[src/rtl/usr_seq.sv]
// usr_seq - command sequencer for a 4-bit universal shift register stage.
//
// Takes one operation per valid/ready handshake and drives the register's
// sel/shift_en/data_in for the commanded number of cycles. Between
// operations the register output is fed back as a parallel load so the
// register holds its contents. Completion is flagged with a one-cycle done.
//
// Ports:
//   clk        clock, all state changes on the rising edge
//   clr        synchronous active-high reset (shared with the register)
//   cmd_valid  command presented
//   cmd_ready  sequencer can accept a command (IDLE and not in reset)
//   cmd_op     00 LOAD, 01 SHR_ZERO, 10 SHR_IN, 11 SHL_IN
//   cmd_data   load value / serial-fill source, latched at accept
//   cmd_count  number of shift cycles (ignored for LOAD)
//   usr_q      current register output, used for hold
//   sel        register mode select
//   shift_en   register strobe
//   data_in    register parallel/serial data
//   busy       high in RUN or DONE
//   done       one-cycle completion pulse
module usr_seq #(
    parameter int CNT_W = 4
) (
    input  logic             clk,
    input  logic             clr,
    input  logic             cmd_valid,
    output logic             cmd_ready,
    input  logic [1:0]       cmd_op,
    input  logic [3:0]       cmd_data,
    input  logic [CNT_W-1:0] cmd_count,
    input  logic [3:0]       usr_q,
    output logic [1:0]       sel,
    output logic             shift_en,
    output logic [3:0]       data_in,
    output logic             busy,
    output logic             done
);

    typedef enum logic [1:0] {
        S_IDLE = 2'b00,
        S_RUN  = 2'b01,
        S_DONE = 2'b10
    } state_t;

    localparam logic [1:0] OP_LOAD     = 2'b00;
    localparam logic [1:0] OP_SHR_ZERO = 2'b01;
    localparam logic [1:0] OP_SHR_IN   = 2'b10;
    localparam logic [1:0] OP_SHL_IN   = 2'b11;

    state_t           state_q, state_d;
    logic [1:0]       op_q, op_d;
    logic [3:0]       data_q, data_d;
    logic [CNT_W-1:0] rem_q, rem_d;

    // State and command registers with synchronous clear.
    always_ff @(posedge clk) begin
        if (clr) begin
            state_q <= S_IDLE;
            op_q    <= 2'b00;
            data_q  <= 4'b0000;
            rem_q   <= '0;
        end else begin
            state_q <= state_d;
            op_q    <= op_d;
            data_q  <= data_d;
            rem_q   <= rem_d;
        end
    end

    // Ready is withheld during clr so no command is lost to the reset edge.
    assign cmd_ready = (state_q == S_IDLE) && !clr;

    // Next-state logic: accept, count down, completion pulse.
    always_comb begin
        state_d = state_q;
        op_d    = op_q;
        data_d  = data_q;
        rem_d   = rem_q;
        case (state_q)
            S_IDLE: begin
                if (cmd_valid && cmd_ready) begin
                    op_d   = cmd_op;
                    data_d = cmd_data;
                    if (cmd_op == OP_LOAD) begin
                        rem_d   = CNT_W'(1);
                        state_d = S_RUN;
                    end else if (cmd_count == '0) begin
                        // Zero-length shift: no strobe, report completion at once.
                        state_d = S_DONE;
                    end else begin
                        rem_d   = cmd_count;
                        state_d = S_RUN;
                    end
                end else begin
                    state_d = S_IDLE;
                end
            end
            S_RUN: begin
                rem_d = rem_q - CNT_W'(1);
                if (rem_q == CNT_W'(1)) begin
                    state_d = S_DONE;
                end else begin
                    state_d = S_RUN;
                end
            end
            S_DONE: begin
                state_d = S_IDLE;
            end
            default: begin
                state_d = S_IDLE;
            end
        endcase
    end

    // Output mapping: hold by reloading usr_q outside RUN, op-specific mode in RUN.
    always_comb begin
        sel      = 2'b00;
        shift_en = 1'b0;
        data_in  = usr_q;
        if (state_q == S_RUN) begin
            shift_en = 1'b1;
            data_in  = data_q;
            case (op_q)
                OP_LOAD:     sel = 2'b11;
                OP_SHR_ZERO: sel = 2'b00;
                OP_SHR_IN:   sel = 2'b01;
                OP_SHL_IN:   sel = 2'b10;
                default:     sel = 2'b00;
            endcase
        end else begin
            sel      = 2'b00;
            shift_en = 1'b0;
            data_in  = usr_q;
        end
    end

    assign busy = (state_q != S_IDLE);
    assign done = (state_q == S_DONE);

endmodule

[config.mk]
export PLATFORM = asap7
export DESIGN_NAME = usr_seq
export DESIGN_NICKNAME = d
export VERILOG_FILES = /design/src/rtl/usr_seq.sv
export SDC_FILE = /design/constraint.sdc
export NUM_CORES = 1
export LEC_CHECK = 0
export ABC_AREA = 1
export BUFFER_PORTS_ARGS = -buffer_cell BUFx4_ASAP7_75t_R
export CAP_MARGIN = 10
export CELL_PAD_IN_SITES_DETAIL_PLACEMENT = 1
export CELL_PAD_IN_SITES_GLOBAL_PLACEMENT = 1
export CORE_AREA = 1 1 6.5 6.7
export CORNER = TC
export CTS_BUF_LIST = BUFx8_ASAP7_75t_R
export DETAILED_ROUTE_END_ITERATION = 8
export DIE_AREA = 0 0 7.5 7.7
export PLACE_DENSITY = 0.91
export SLEW_MARGIN = 20
export SYNTH_ARGS = -nofsm -noshare
export SYNTH_HDL_FRONTEND = slang
export SYNTH_SLANG_ARGS = --single-unit
[constraint.sdc]
# times in ps, capacitances in fF
create_clock -name clk -period 380 [get_ports clk]
set_clock_uncertainty 15 [all_clocks]
set_input_delay 76 -clock clk [delete_from_list [all_inputs] [get_ports clk]]
set_output_delay 76 -clock clk [all_outputs]
set_load 1 [all_outputs]
After elaboration in Yosys (flattened, before gate mapping)
Index checks and enable logic that the tools add are counted.
{ "word_totals": {"wordCells": 37, "register_bits": 12} }
{ "op_classes": {"reduce_logical": 11, "n_mux": 13, "n_eq_ne": 8, "n_addsub": 1} }
{ "op_table": {"columns": ["operator", "n"], "rows": [
  ["two-way mux 4 bit", 4],
  ["two-way mux 2 bit", 5],
  ["case mux 2 bit (4 select lines)", 1],
  ["case mux 4 bit (2 select lines)", 1],
  ["== test 2 bit, second input constant", 3],
  ["zero test 2 bit", 3],
  ["== test 2 x 1 -> 1 bit, second input constant", 2],
  ["== test 4 x 1 -> 1 bit, second input constant", 1],
  ["zero test 4 bit", 1],
  ["case mux 2 bit (2 select lines)", 1],
  ["nonzero test 2 bit", 2],
  ["subtractor 4 x 1 -> 4 bit, second input constant", 1],
  ["inequality test 3 bit, second input constant", 1],
  ["AND reduction 3 bit", 1],
  ["logical AND 1 bit", 2],
  ["inequality test 2 x 1 -> 1 bit, second input constant", 1],
  ["AND reduction 2 bit", 1],
  ["zero test 1 bit", 1],
  ["two-way mux 1 bit", 1]
]} }

Depth between registers and ports, before layout
Gate-level depths: netlist (run 1).
{ "depth": {"ltp_word": 5, "ltp_mapped": 7} }

Least setup slack after synthesis (run 1)
Ideal clock, no wire load.
{ "synth_timing": {"kind": "reg2out", "startpoint": "register state_q[0]", "endpoint": "output port data_in[0]", "path_buffers": 1, "path_stages_with_launch": 6, "slack_ps": 92.8, "arrival_ps": 196.2, "path_cell_list": "DFFHQNx1 > INVx1 > NAND2x2 > BUFx2 > NOR2x1 > AO21x1"} }
{ "synth_between": {"elab_chain_cells": 2} }
{ "synth_rtl": {"columns": ["item", "line_no", "rtl"], "rows": [
  ["start, declared", "51", "state_t state_q, state_d;"],
  ["start signal, assigned", "64", "state_q <= state_d;"],
  ["== test 2 x 1 -> 1 bit", "121", "if (state_q == S_RUN) begin"],
  ["two-way mux 4 bit", "121", null],
  ["end, declared", "35", "output logic [3:0] data_in,"]
]} }
Every way passes these cells.

Worst setup path after layout (run 1)
{ "layout_timing": {"startpoint": "register state_q[1]", "endpoint": "output port sel[1]"} }
{ "layout_between": {"elab_chain_cells": 2} }
{ "layout_rtl": {"columns": ["item", "line_no", "rtl"], "rows": [
  ["== test 2 x 1 -> 1 bit", "121", null],
  ["two-way mux 2 bit", "121", null],
  ["end, declared", "33", "output logic [1:0] sel,"]
]} }
Every way passes these cells.

==> results of run 1 <==
[metrics by stage]
| stage | cells | hold slack (ps) | power [mW] | util [%] | setup slack [ps] |
|---|---|---|---|---|---|
| 2_1_floorplan | 102 | 38.5 | 0.0757 | - | 92.8 |
| 3_3_place_gp | 164 | 39.6 | 0.0863 | 53.7 | 66.4 |
| 3_5_place_dp | 164 | 40.8 | 0.0875 | 53.7 | 59.0 |
| 4_1_cts | 167 | 41.1 | 0.126 | 55.5 | 13.0 |
| 5_1_grt | 167 | 42.2 | 0.129 | 55.5 | 2.15 |
| 6_report | 167 | 40.9 | 0.125 | 55.5 | 14.4 |
[cells by family after synthesis]
kind of cell	count (synthesis)
simple gates	34
xor+xnor	2
compound gates	37
flops	12
buf+inv	17
[layer usage]
metal / global-route usage (%) / share of wire (%)
M7: 0 / 0
M2: 12.4 / 37
M5: 1.85 / 3.3
M4: 2.40 / 7.3
M6: 0 / 0
M3: 13.9 / 51
[flip-flops by register name, summed over array words and instances (netlist names)]
register and count:
data_q 4, rem_q 4, op_q 2, state_q 2
[power by group through the flow]
stage	Clock, mW	Combinational [mW]	Sequential, mW
final	0.0391	0.0402	0.0460
after global routing	0.0405	0.0424	0.0462
after CTS	0.0391	0.0408	0.0460
after detailed placement	0	0.0405	0.0470
after global placement	0	0.0395	0.0468
after floorplan	0	0.0292	0.0465
[cells in the final DEF, fill, tap and decap left out, drive strengths merged]
cell type,synthesis,layout
AO21,5,5
AOI21,14,14
BUF,4,29
DFFHQN,12,12
INV,13,13
NAND2,16,16
NOR2,13,13
NOR3,3,3
OA21,4,4
OAI21,13,13
OAI22,1,1
OR3,1,1
OR4,1,1
XOR2,2,2
[worst paths after layout]
kind,end,cells after the start,slack (ps),start
setup / recovery,sel[1],5,14,state_q[1]
hold / removal,data_q[3],1,41,data_q[3]
setup reg to reg,rem_q[3],5,107,state_q[1]
hold reg to reg,data_q[3],1,41,data_q[3]
[layout make-up]
| cell class | count | share of cell area [%] |
|---|---|---|
| multi-input combinational | 73 | 48.3 |
| sequential | 12 | 21.4 |
| timing repair buffer | 26 | 16.2 |
| tap | 40 | 7.14 |
| inverter | 13 | 3.66 |
| clock buffer | 3 | 3.21 |
[synth_stat cells]
| master | instances | share of area (%) |
|---|---|---|
| NAND2x1 | 13 | 9.0 |
| OR3x1 | 1 | 0.70 |
| NAND2x2 | 3 | 3.5 |
| DFFHQNx1 | 12 | 28 |
| AOI21x1 | 14 | 13 |
| BUFx6f | 1 | 1.2 |
| OAI21x1 | 13 | 12 |
| INVx1 | 11 | 3.8 |
| OAI22x1 | 1 | 1.2 |
| INVx2 | 2 | 0.93 |
| BUFx2 | 1 | 0.58 |
| BUFx3 | 1 | 0.70 |
| OR4x1 | 1 | 0.81 |
| BUFx12f | 1 | 2.1 |
| NOR2x2 | 1 | 1.2 |
| XOR2x2 | 2 | 2.6 |
| NOR2x1 | 12 | 8.4 |
| AO21x1 | 5 | 3.5 |
| OA21x2 | 4 | 3.2 |
| NOR3x1 | 3 | 3.8 |
==> impl_results.md, run 1 <==
- Status: complete, no violations
- Post-Route WL: between 200 and 300 um
- DP HPWL: 230 um
- Post-Syn Nets: 119
- H-Tree Depth: 1
- Logic pwr share: 32.1%
- Buffers added on ports: 26
- Crit path kind: reg -> out
- Gp weighted congestion: 0.458
- Worst-margin pin slew: 102 ps
- Worst-Skew Late Latency: between 40 and 50 ps
- Final Cycle Share: 96.2%
- Num ports: 27
- Clock power share: between 30% and 40%
- Fin crit period: 366 ps
- Max_slew headroom: approximately 68%
- Int Pwr: 0.0875 mW
- Fin. max-slew vios: 0
- Total grt overflow: 0
- DRT antenna net count: 0
- Netlist cell types: 20
- Adder-cell share of the synthesized area: 0%
- Max incr delay on CP: 75 ps
- VDD IR max: 0.00407 V
- Die width: 7.50 um
- Max Cap Viol: 0
- Switching power of the nets: 0.0379 mW
- Number of global-route vias before repair: 1001
- WL M4: 20 um
- Largest delay contributor family on the critical path: flip-flops
- Leak: 13.0 nW
- CTS max path bufs: 2
- Pre-Repair DR Iteration Count: 3
- Fmax: 2730 MHz
- Starting Density: approximately 43%
- Area occupied by multi-input gates: 7.90 sq um
- Num CTS Buffers: 3
- Crit-path slowest cell: DFFHQNx1
- Post-synthesis instance total: 102
- Total core area: 29.5 sq um
- GRT Util Overall: between 6 and 7%
- Synth warn: 1
- Worst Path Arrival: 275 ps
- Critical Path End Type: primary output
- Fin. Hold Viols: 0
- Sequential element share of the synthesized area: between 20% and 30%
- RSZ-0062 raised after global routing: false
- Vias: 899
- CP Buf/Inv Count: 2
- DR vias/cell: 5.38
- M3 WL post-DR: 140 um
- Core Rows: 20
- Clk root buf: BUFx8
- Seq pwr share: 36.7%
- Simple-gate area share of the yosys netlist: 27.4%
- Post CTS Setup Buffer Count: 0
- Register bit total from synthesis: 12
- Final nets: 146
- Area grow syn2layout: 30.0%
- Hold_buf cts: 0
- Type of the worst min-delay path: reg -> reg
- Netlist Area Pre-Place: 12.6 sq um
- Max FO, Critical Path: 19
- CTS Sinks: 12
- Finished layout cell area: ~16 sq um
- WL/cell: around 1.6 um
- Fill cells: roughly 230
- Required @ worst endpoint: just under 300 ps
- First-pass GRT wire length: 465 um
- Starting DRT DRC Count: 8
- Share of layout cells above drive strength 1: 32.3%
- # diodes: 0
- Power density over cell area: 7670 mW/mm^2
- Startpoint Class: flop
- Setup-failing EPs final: 0
- Dpl cell area: 15.8 sq um
- Largest family of logic cells by synthesized area: compound AO/OA/AOI/OAI gates
- Setup TNS: 0 ps
- Crit-path cells: NAND2x2 -> INVx2 -> OAI21x1 -> AOI21x1 -> BUFx4
- Largest net degree at the start of global routing: 20
- Syn Area/Cell: 0.123 sq um
- Sw Ratio: 30.2%
- CTS tree: built
- Post-synthesis compound-gate area fraction: 32.9%
- XOR/XNOR share of the synthesized area: 2.55%
- Reg clk slew, reported paths: between 10 and 15 ps
- Die ar.: 57.8 sq um
- Die H: slightly below 8 um
- M2 Wirelength: 102 um
- Post-CTS sizing: 0
- DRC Markers: 0
- Register area: approximately 3.5 sq um
(Power assumes the default switching activity.)
==> inputs of run 2 (changes only) <==
--- a/config.mk
+++ b/config.mk
@@ -13,6 +13,7 @@
 export CORE_AREA = 1 1 6.5 6.7
 export CORNER = TC
 export CTS_BUF_LIST = BUFx8_ASAP7_75t_R
+export CTS_CLUSTER_DIAMETER = 50
 export DETAILED_ROUTE_END_ITERATION = 8
 export DIE_AREA = 0 0 7.5 7.7
 export PLACE_DENSITY = 0.91
==> constraint.sdc (replaced) <==
# times in ps, capacitances in fF
create_clock -name clk -period 380 [get_ports clk]
set_clock_uncertainty 15 [all_clocks]
set_input_delay 0 -clock clk [delete_from_list [all_inputs] [get_ports clk]]
set_output_delay 0 -clock clk [all_outputs]
set_load 1 [all_outputs]
==> run 2 against run 1 <==
  * Final cell count is 11% higher
  * Utilization is 4.5 points higher
  * Highest routed layer unchanged
  * Sequential share of layout area is 1.6 points lower
  * Critical endpoint unchanged
  * Clock-buffer cell count stayed put
  * First-iteration DRC count is 63% lower
  * Sequential cell count stayed put
==> impl_results.md, run 2 (same netlist as run 1, synthesis figures left out) <==
- Num CTS Buffers: 3
- Final Cycle Share: about three quarters
- Final nets: between 150 and 200
- Fmax: around 3400 MHz
- Clk root buf: BUFx8
- Fin crit period: 291 ps
- Area grow syn2layout: 40.5%
- Most frequent cells in the layout: 26 x BUFx4, 18 x BUFx2, 14 x AOI21x1
- Pre-Repair DR Iteration Count: 2
- Reg clk slew, reported paths: 11 ps
- Setup WS pre-CTS: 104 ps
- Worst R2R Setup Slack: between 90 and 100 ps
- Buffers added on ports: 26
- Reg-to-Reg Start: state_q[1]
- Worst setup margin: 88.5 ps
- Crit path kind: reg -> out
- Gp weighted congestion: 0.458
- WL M4: roughly 21 um
- Placed Cells: between 150 and 200
- Logic pwr share: 34.0%
- Hold_buf cts: 18
- Starting DRT DRC Count: 3
- CTS Sinks: 12
- Required @ worst endpoint: 365 ps
- First-pass GRT wire length: between 500 and 600 um
- Worst r2r path cells: 6
- Fill cells: 232
- Die width: roughly 7.5 um
- Type of the worst min-delay path: in -> reg
- Worst-margin pin slew: 103 ps
- Fin. max-slew vios: 0
- Post CTS Setup Buffer Count: 0
- M3 WL post-DR: 153 um
- DRC Markers: 0
- Total grt overflow: 0
- Setup-failing EPs final: 0
- Setup TNS: 0 ps
- Switching power of the nets: 0.0390 mW
- Post-CTS sizing: 0
- Share of layout cells above drive strength 1: just over 40%
- RSZ-0062 raised after global routing: false
- H-Tree Depth: 1
- Die ar.: 57.8 sq um
- Max_slew headroom: 67.9%
- Max FO, Critical Path: 19
- Core Rows: 20
- Reg2reg end: rem_q[1]
- Cell Count, Final, Fillers Out: 185
- Critical Path End Type: primary output
- Int Pwr: approximately 0.090 mW
- Largest net degree at the start of global routing: 20
- Worst Path Arrival: between 200 and 300 ps
- # diodes: 0
- Seq pwr share: between 30% and 40%
- Clock power share: 30.3%
- Number of global-route vias before repair: 1083
- GRT Util Overall: 7.05%
- End point of the critical path: sel[1]
- CTS tree: built
- Power density over cell area: ~7300 mW/mm^2
- Largest regs: data_q: 4 flops, rem_q: 4 flops
- CP Launch Point: state_q[1]
- Max Cap Viol: 0
- Starting Density: a little over two fifths
- Worst-Skew Late Latency: 42 ps
- M2 Wirelength: 118 um
- CTS max path bufs: 2
- Fin. Hold Viols: 0
- Status: complete, no violations
- Total core area: around 29 sq um
- Startpoint Class: flop
- VDD IR max: 0.00341 V
- Post-Route WL: 305 um
- DR vias/cell: 5.56
- Sw Ratio: 30.2%
- Leak: 14.4 nW
- WL/cell: 1.65 um
- Most common cell after layout, fill and taps aside: BUFx4
- Die H: roughly 7.7 um
- Final core occ: 60.0%
- Num ports: 27
- Vias: 1029
- DRT antenna net count: 0
- DP HPWL: 223 um
## run 2: changes by cell type in the layout (fill, tap and decap cells not counted)
cell | previous run | this run
BUFx2 | 0 | 18
## run 2: worst min path at each step
stage	end	cells after the start	from
6_report	data_q[3]	3	cmd_valid
5_1_grt	data_q[3]	3	cmd_valid
3_5_place_dp	rem_q[1]	2	clr
3_3_place_gp	rem_q[1]	2	clr
4_1_cts	data_q[3]	3	cmd_valid
2_1_floorplan	data_q[0]	2	cmd_data[0]
## run 2: routing by layer
metal / global-route usage, % / share of wire [%] / vias up
M1: - / - / 419
M2: 14.1 / 39 / 552
M6: 0 / 0 / 0
M7: 0 / 0 / -
M3: 15.3 / 50 / 44
M4: 2.12 / 6.9 / 14
M5: 2.44 / 3.6 / 0
## run 2: per-stage QoR
| step | cell area [sq um] | hold WS [ps] | power [mW] |
|---|---|---|---|
| 2_1_floorplan | 12.6 | -7.92 | 0.0757 |
| 3_3_place_gp | 15.8 | 10.9 | 0.0864 |
| 3_5_place_dp | 15.8 | 11.4 | 0.0873 |
| 4_1_cts | 17.7 | 0.282 | 0.129 |
| 5_1_grt | 17.7 | 3.77 | 0.133 |
| 6_report | 17.7 | 0.167 | 0.129 |
## run 2: critical path, cell delays in order (launching register included)
cell      delay (ps)
DFFHQNx1          74
NAND2x2           65
INVx2             36
OAI21x1           16
AOI21x1           12
BUFx4             29
## run 2: area by class of cell
cell class,count,area (sq um),area share (%)
multi-input combinational,73,7.90,44.8
clock buffer,3,0.525,2.97
tap,40,1.17,6.61
inverter,13,0.598,3.39
sequential,12,3.50,19.8
timing repair buffer,44,3.97,22.5
## run 2: power by group through the flow
stage          Sequential [mW]  Combinational (mW)  Clock [mW]
2_1_floorplan           0.0465              0.0292           0
3_3_place_gp            0.0469              0.0395           0
3_5_place_dp            0.0471              0.0402           0
4_1_cts                 0.0461              0.0438      0.0396
5_1_grt                 0.0463              0.0462      0.0407
6_report                0.0461              0.0439      0.0391
==> inputs of run 3 (changes only) <==
--- a/config.mk
+++ b/config.mk
@@ -10,13 +10,13 @@
 export CAP_MARGIN = 10
 export CELL_PAD_IN_SITES_DETAIL_PLACEMENT = 1
 export CELL_PAD_IN_SITES_GLOBAL_PLACEMENT = 1
-export CORE_AREA = 1 1 6.5 6.7
+export CORE_AREA = 1 1 9.4 5.5
 export CORNER = TC
 export CTS_BUF_LIST = BUFx8_ASAP7_75t_R
 export CTS_CLUSTER_DIAMETER = 50
 export DETAILED_ROUTE_END_ITERATION = 8
-export DIE_AREA = 0 0 7.5 7.7
-export PLACE_DENSITY = 0.91
+export DIE_AREA = 0 0 10.4 6.5
+export PLACE_DENSITY = 0.83
 export SLEW_MARGIN = 20
 export SYNTH_ARGS = -nofsm -noshare
 export SYNTH_HDL_FRONTEND = slang
==> constraint.sdc (replaced) <==
# times in ps, capacitances in fF
create_clock -name clk -period 240 [get_ports clk]
set_clock_uncertainty 15 [all_clocks]
set_input_delay 0 -clock clk [delete_from_list [all_inputs] [get_ports clk]]
set_output_delay 0 -clock clk [all_outputs]
set_load 1 [all_outputs]
==> run 3 against run 2 <==
  * Die area rose by 17%
  * Sequential share of layout area fell by 1.4 points
  * Non-clock buffer count rose by 11
  * Global-route usage fell by 0.59 points
  * Utilization fell by 7.2 points
  * Via count rose by 9.2%
  * Hold slack got worse by 0.069 ps
  * Critical path type unchanged
  * Critical endpoint is now data_in[3]
  * Largest power group is now combinational logic
==> impl_results.md, run 3 (same netlist as run 1, synthesis figures left out) <==
- CTS max path bufs: 2
- Reg-to-Reg Start: state_q[0]
- Die width: around 10 um
- Share of layout cells above drive strength 1: a little under half
- Area occupied by multi-input gates: 8.03 sq um
- DRC Markers: 0
- Hold endpoint: op_q[0]
- Max Cap Viol: 0
- First-pass GRT wire length: 538 um
- Status: complete, no violations
- Num CTS Buffers: 3
- Num ports: 27
- Final nets: about 180
- Most common cell after layout, fill and taps aside: BUFx4
- Crit-path slowest cell: DFFHQNx2
- Hold Crit Start: cmd_valid
- DP HPWL: around 230 um
- Starting DRT DRC Count: 23
- Final core occ: between 50 and 60%
- Pre-Repair DR Iteration Count: 3
- Die H: between 6 and 7 um
- Dpl cell area: 16.2 sq um
- Reg clk slew, reported paths: 13 ps
- Largest regs: data_q: 4 flops, rem_q: 4 flops
- Setup WS pre-CTS: about 1.1 ps
- Crit-path cells: NAND2x2 -> BUFx6f -> NOR2x1 -> AO21x1 -> BUFx4
- Leak: 17.5 nW
- Setup-failing EPs final: 0
- Finished layout cell area: 19.1 sq um
- Largest net degree at the start of global routing: 10
- Max FO, Critical Path: 7
- Setup TNS: 0 ps
- Clk root buf: BUFx8
- DRT antenna net count: 0
- Fin. max-slew vios: 0
- Area grow syn2layout: 51.7%
- VDD IR max: 0.00428 V
- Worst-Skew Late Latency: ~43 ps
- CTS Sinks: 12
- GRT Util Overall: 6.46%
- Startpoint Class: flop
- Total core area: approximately 36 sq um
- Fmax: ~4200 MHz
- Die ar.: between 60 and 70 sq um
- Cell Count, Final, Fillers Out: ~190
- Type of the worst min-delay path: in -> reg
- RSZ-0062 raised after global routing: true
- DR vias/cell: 5.95
- Register area: 3.51 sq um
- Vias: 1124
- Hold Crit Depth: 4
- Crit path kind: reg -> out
- Gp weighted congestion: 0.519
- Placed Cells: 162
- # diodes: 0
- Number of global-route vias before repair: 1075
- Final Cycle Share: 98.9%
- Max_slew headroom: approximately four fifths
- Total power: 0.233 mW
- Hold slack: 0.0974 ps
- Worst r2r path cells: 7
- Fill cells: 262
- Fin. Hold Viols: 0
- CTS tree: built
- H-Tree Depth: 1
- Fin crit period: 237 ps
- Total grt overflow: 0
- Max incr delay on CP: ~67 ps
- Post-Route WL: 332 um
- Buffers added on ports: 26
- Starting Density: 34.8%
- Core Rows: 16
- Required @ worst endpoint: 225 ps
- Worst-margin pin slew: 60.0 ps
- Power density over cell area: 12200 mW/mm^2
- Worst setup margin: 2.59 ps
- Worst Path Arrival: between 200 and 250 ps
- Most frequent cells in the layout: 26 x BUFx4, 14 x AOI21x1, 14 x BUFx2
- WL/cell: roughly 1.8 um
- Reg2reg end: state_q[1]
- Critical Path End Type: primary output
- Worst R2R Setup Slack: between 6 and 7 ps
==> run 3: cell count changes in the layout (fill, tap and decap cells not counted), sizes merged <==
| cell | before | now |
|---|---|---|
| BUF | 47 | 59 |
==> run 3: layer usage <==
metal	vias up	wire length, um	GRT usage (%)
M1	441	-	-
M2	607	136	14.9
M3	56	154	12.2
M4	20	27	2.49
M5	0	13	1.89
M6	0	0	0
M7	-	0	0
==> run 3: worst max path at each step <==
| stage | startpoint | to | cells after the start |
|---|---|---|---|
| after floorplan | state_q[0] | rem_q[3] | 6 |
| after global placement | state_q[1] | rem_q[3] | 5 |
| after detailed placement | state_q[1] | rem_q[3] | 5 |
| after CTS | state_q[0] | sel[1] | 7 |
| after global routing | state_q[1] | data_in[0] | 5 |
| final | state_q[1] | data_in[3] | 5 |
==> run 3: timing repair <==
action                                 4_1_cts  5_1_grt
setup endpoints to repair                    6        8
pin swaps                                    1        2
endpoints found under the hold margin       10        0
setup buffers                                5        4
hold buffers                                14        0
gates resized for setup                      4        3
==> run 3: report_power, final <==
| part | switching, mW | internal, mW |
|---|---|---|
| Combinational | 0.0405 | 0.0414 |
| Clock | 0.0226 | 0.0562 |
| Sequential | 0.00492 | 0.0670 |
| Total | 0.0680 | 0.165 |
==> run 3: final cells by class <==
class / instances / area share (%)
multi-input cells: 73 / 42.1
flip-flops and latches: 12 / 18.4
inverters: 13 / 3.21
repair buffers: 55 / 27.7
clock buffers: 4 / 3.67
well taps: 32 / 4.89
==> run 3: worst max-delay path, delay by kind of cell (launching register included) <==
family                 cells  cell delay, ps
buffers and inverters      2              51
DFF                        1              67
AOI/OAI and AO/OA          1              23
and+or+nand+nor            2              36
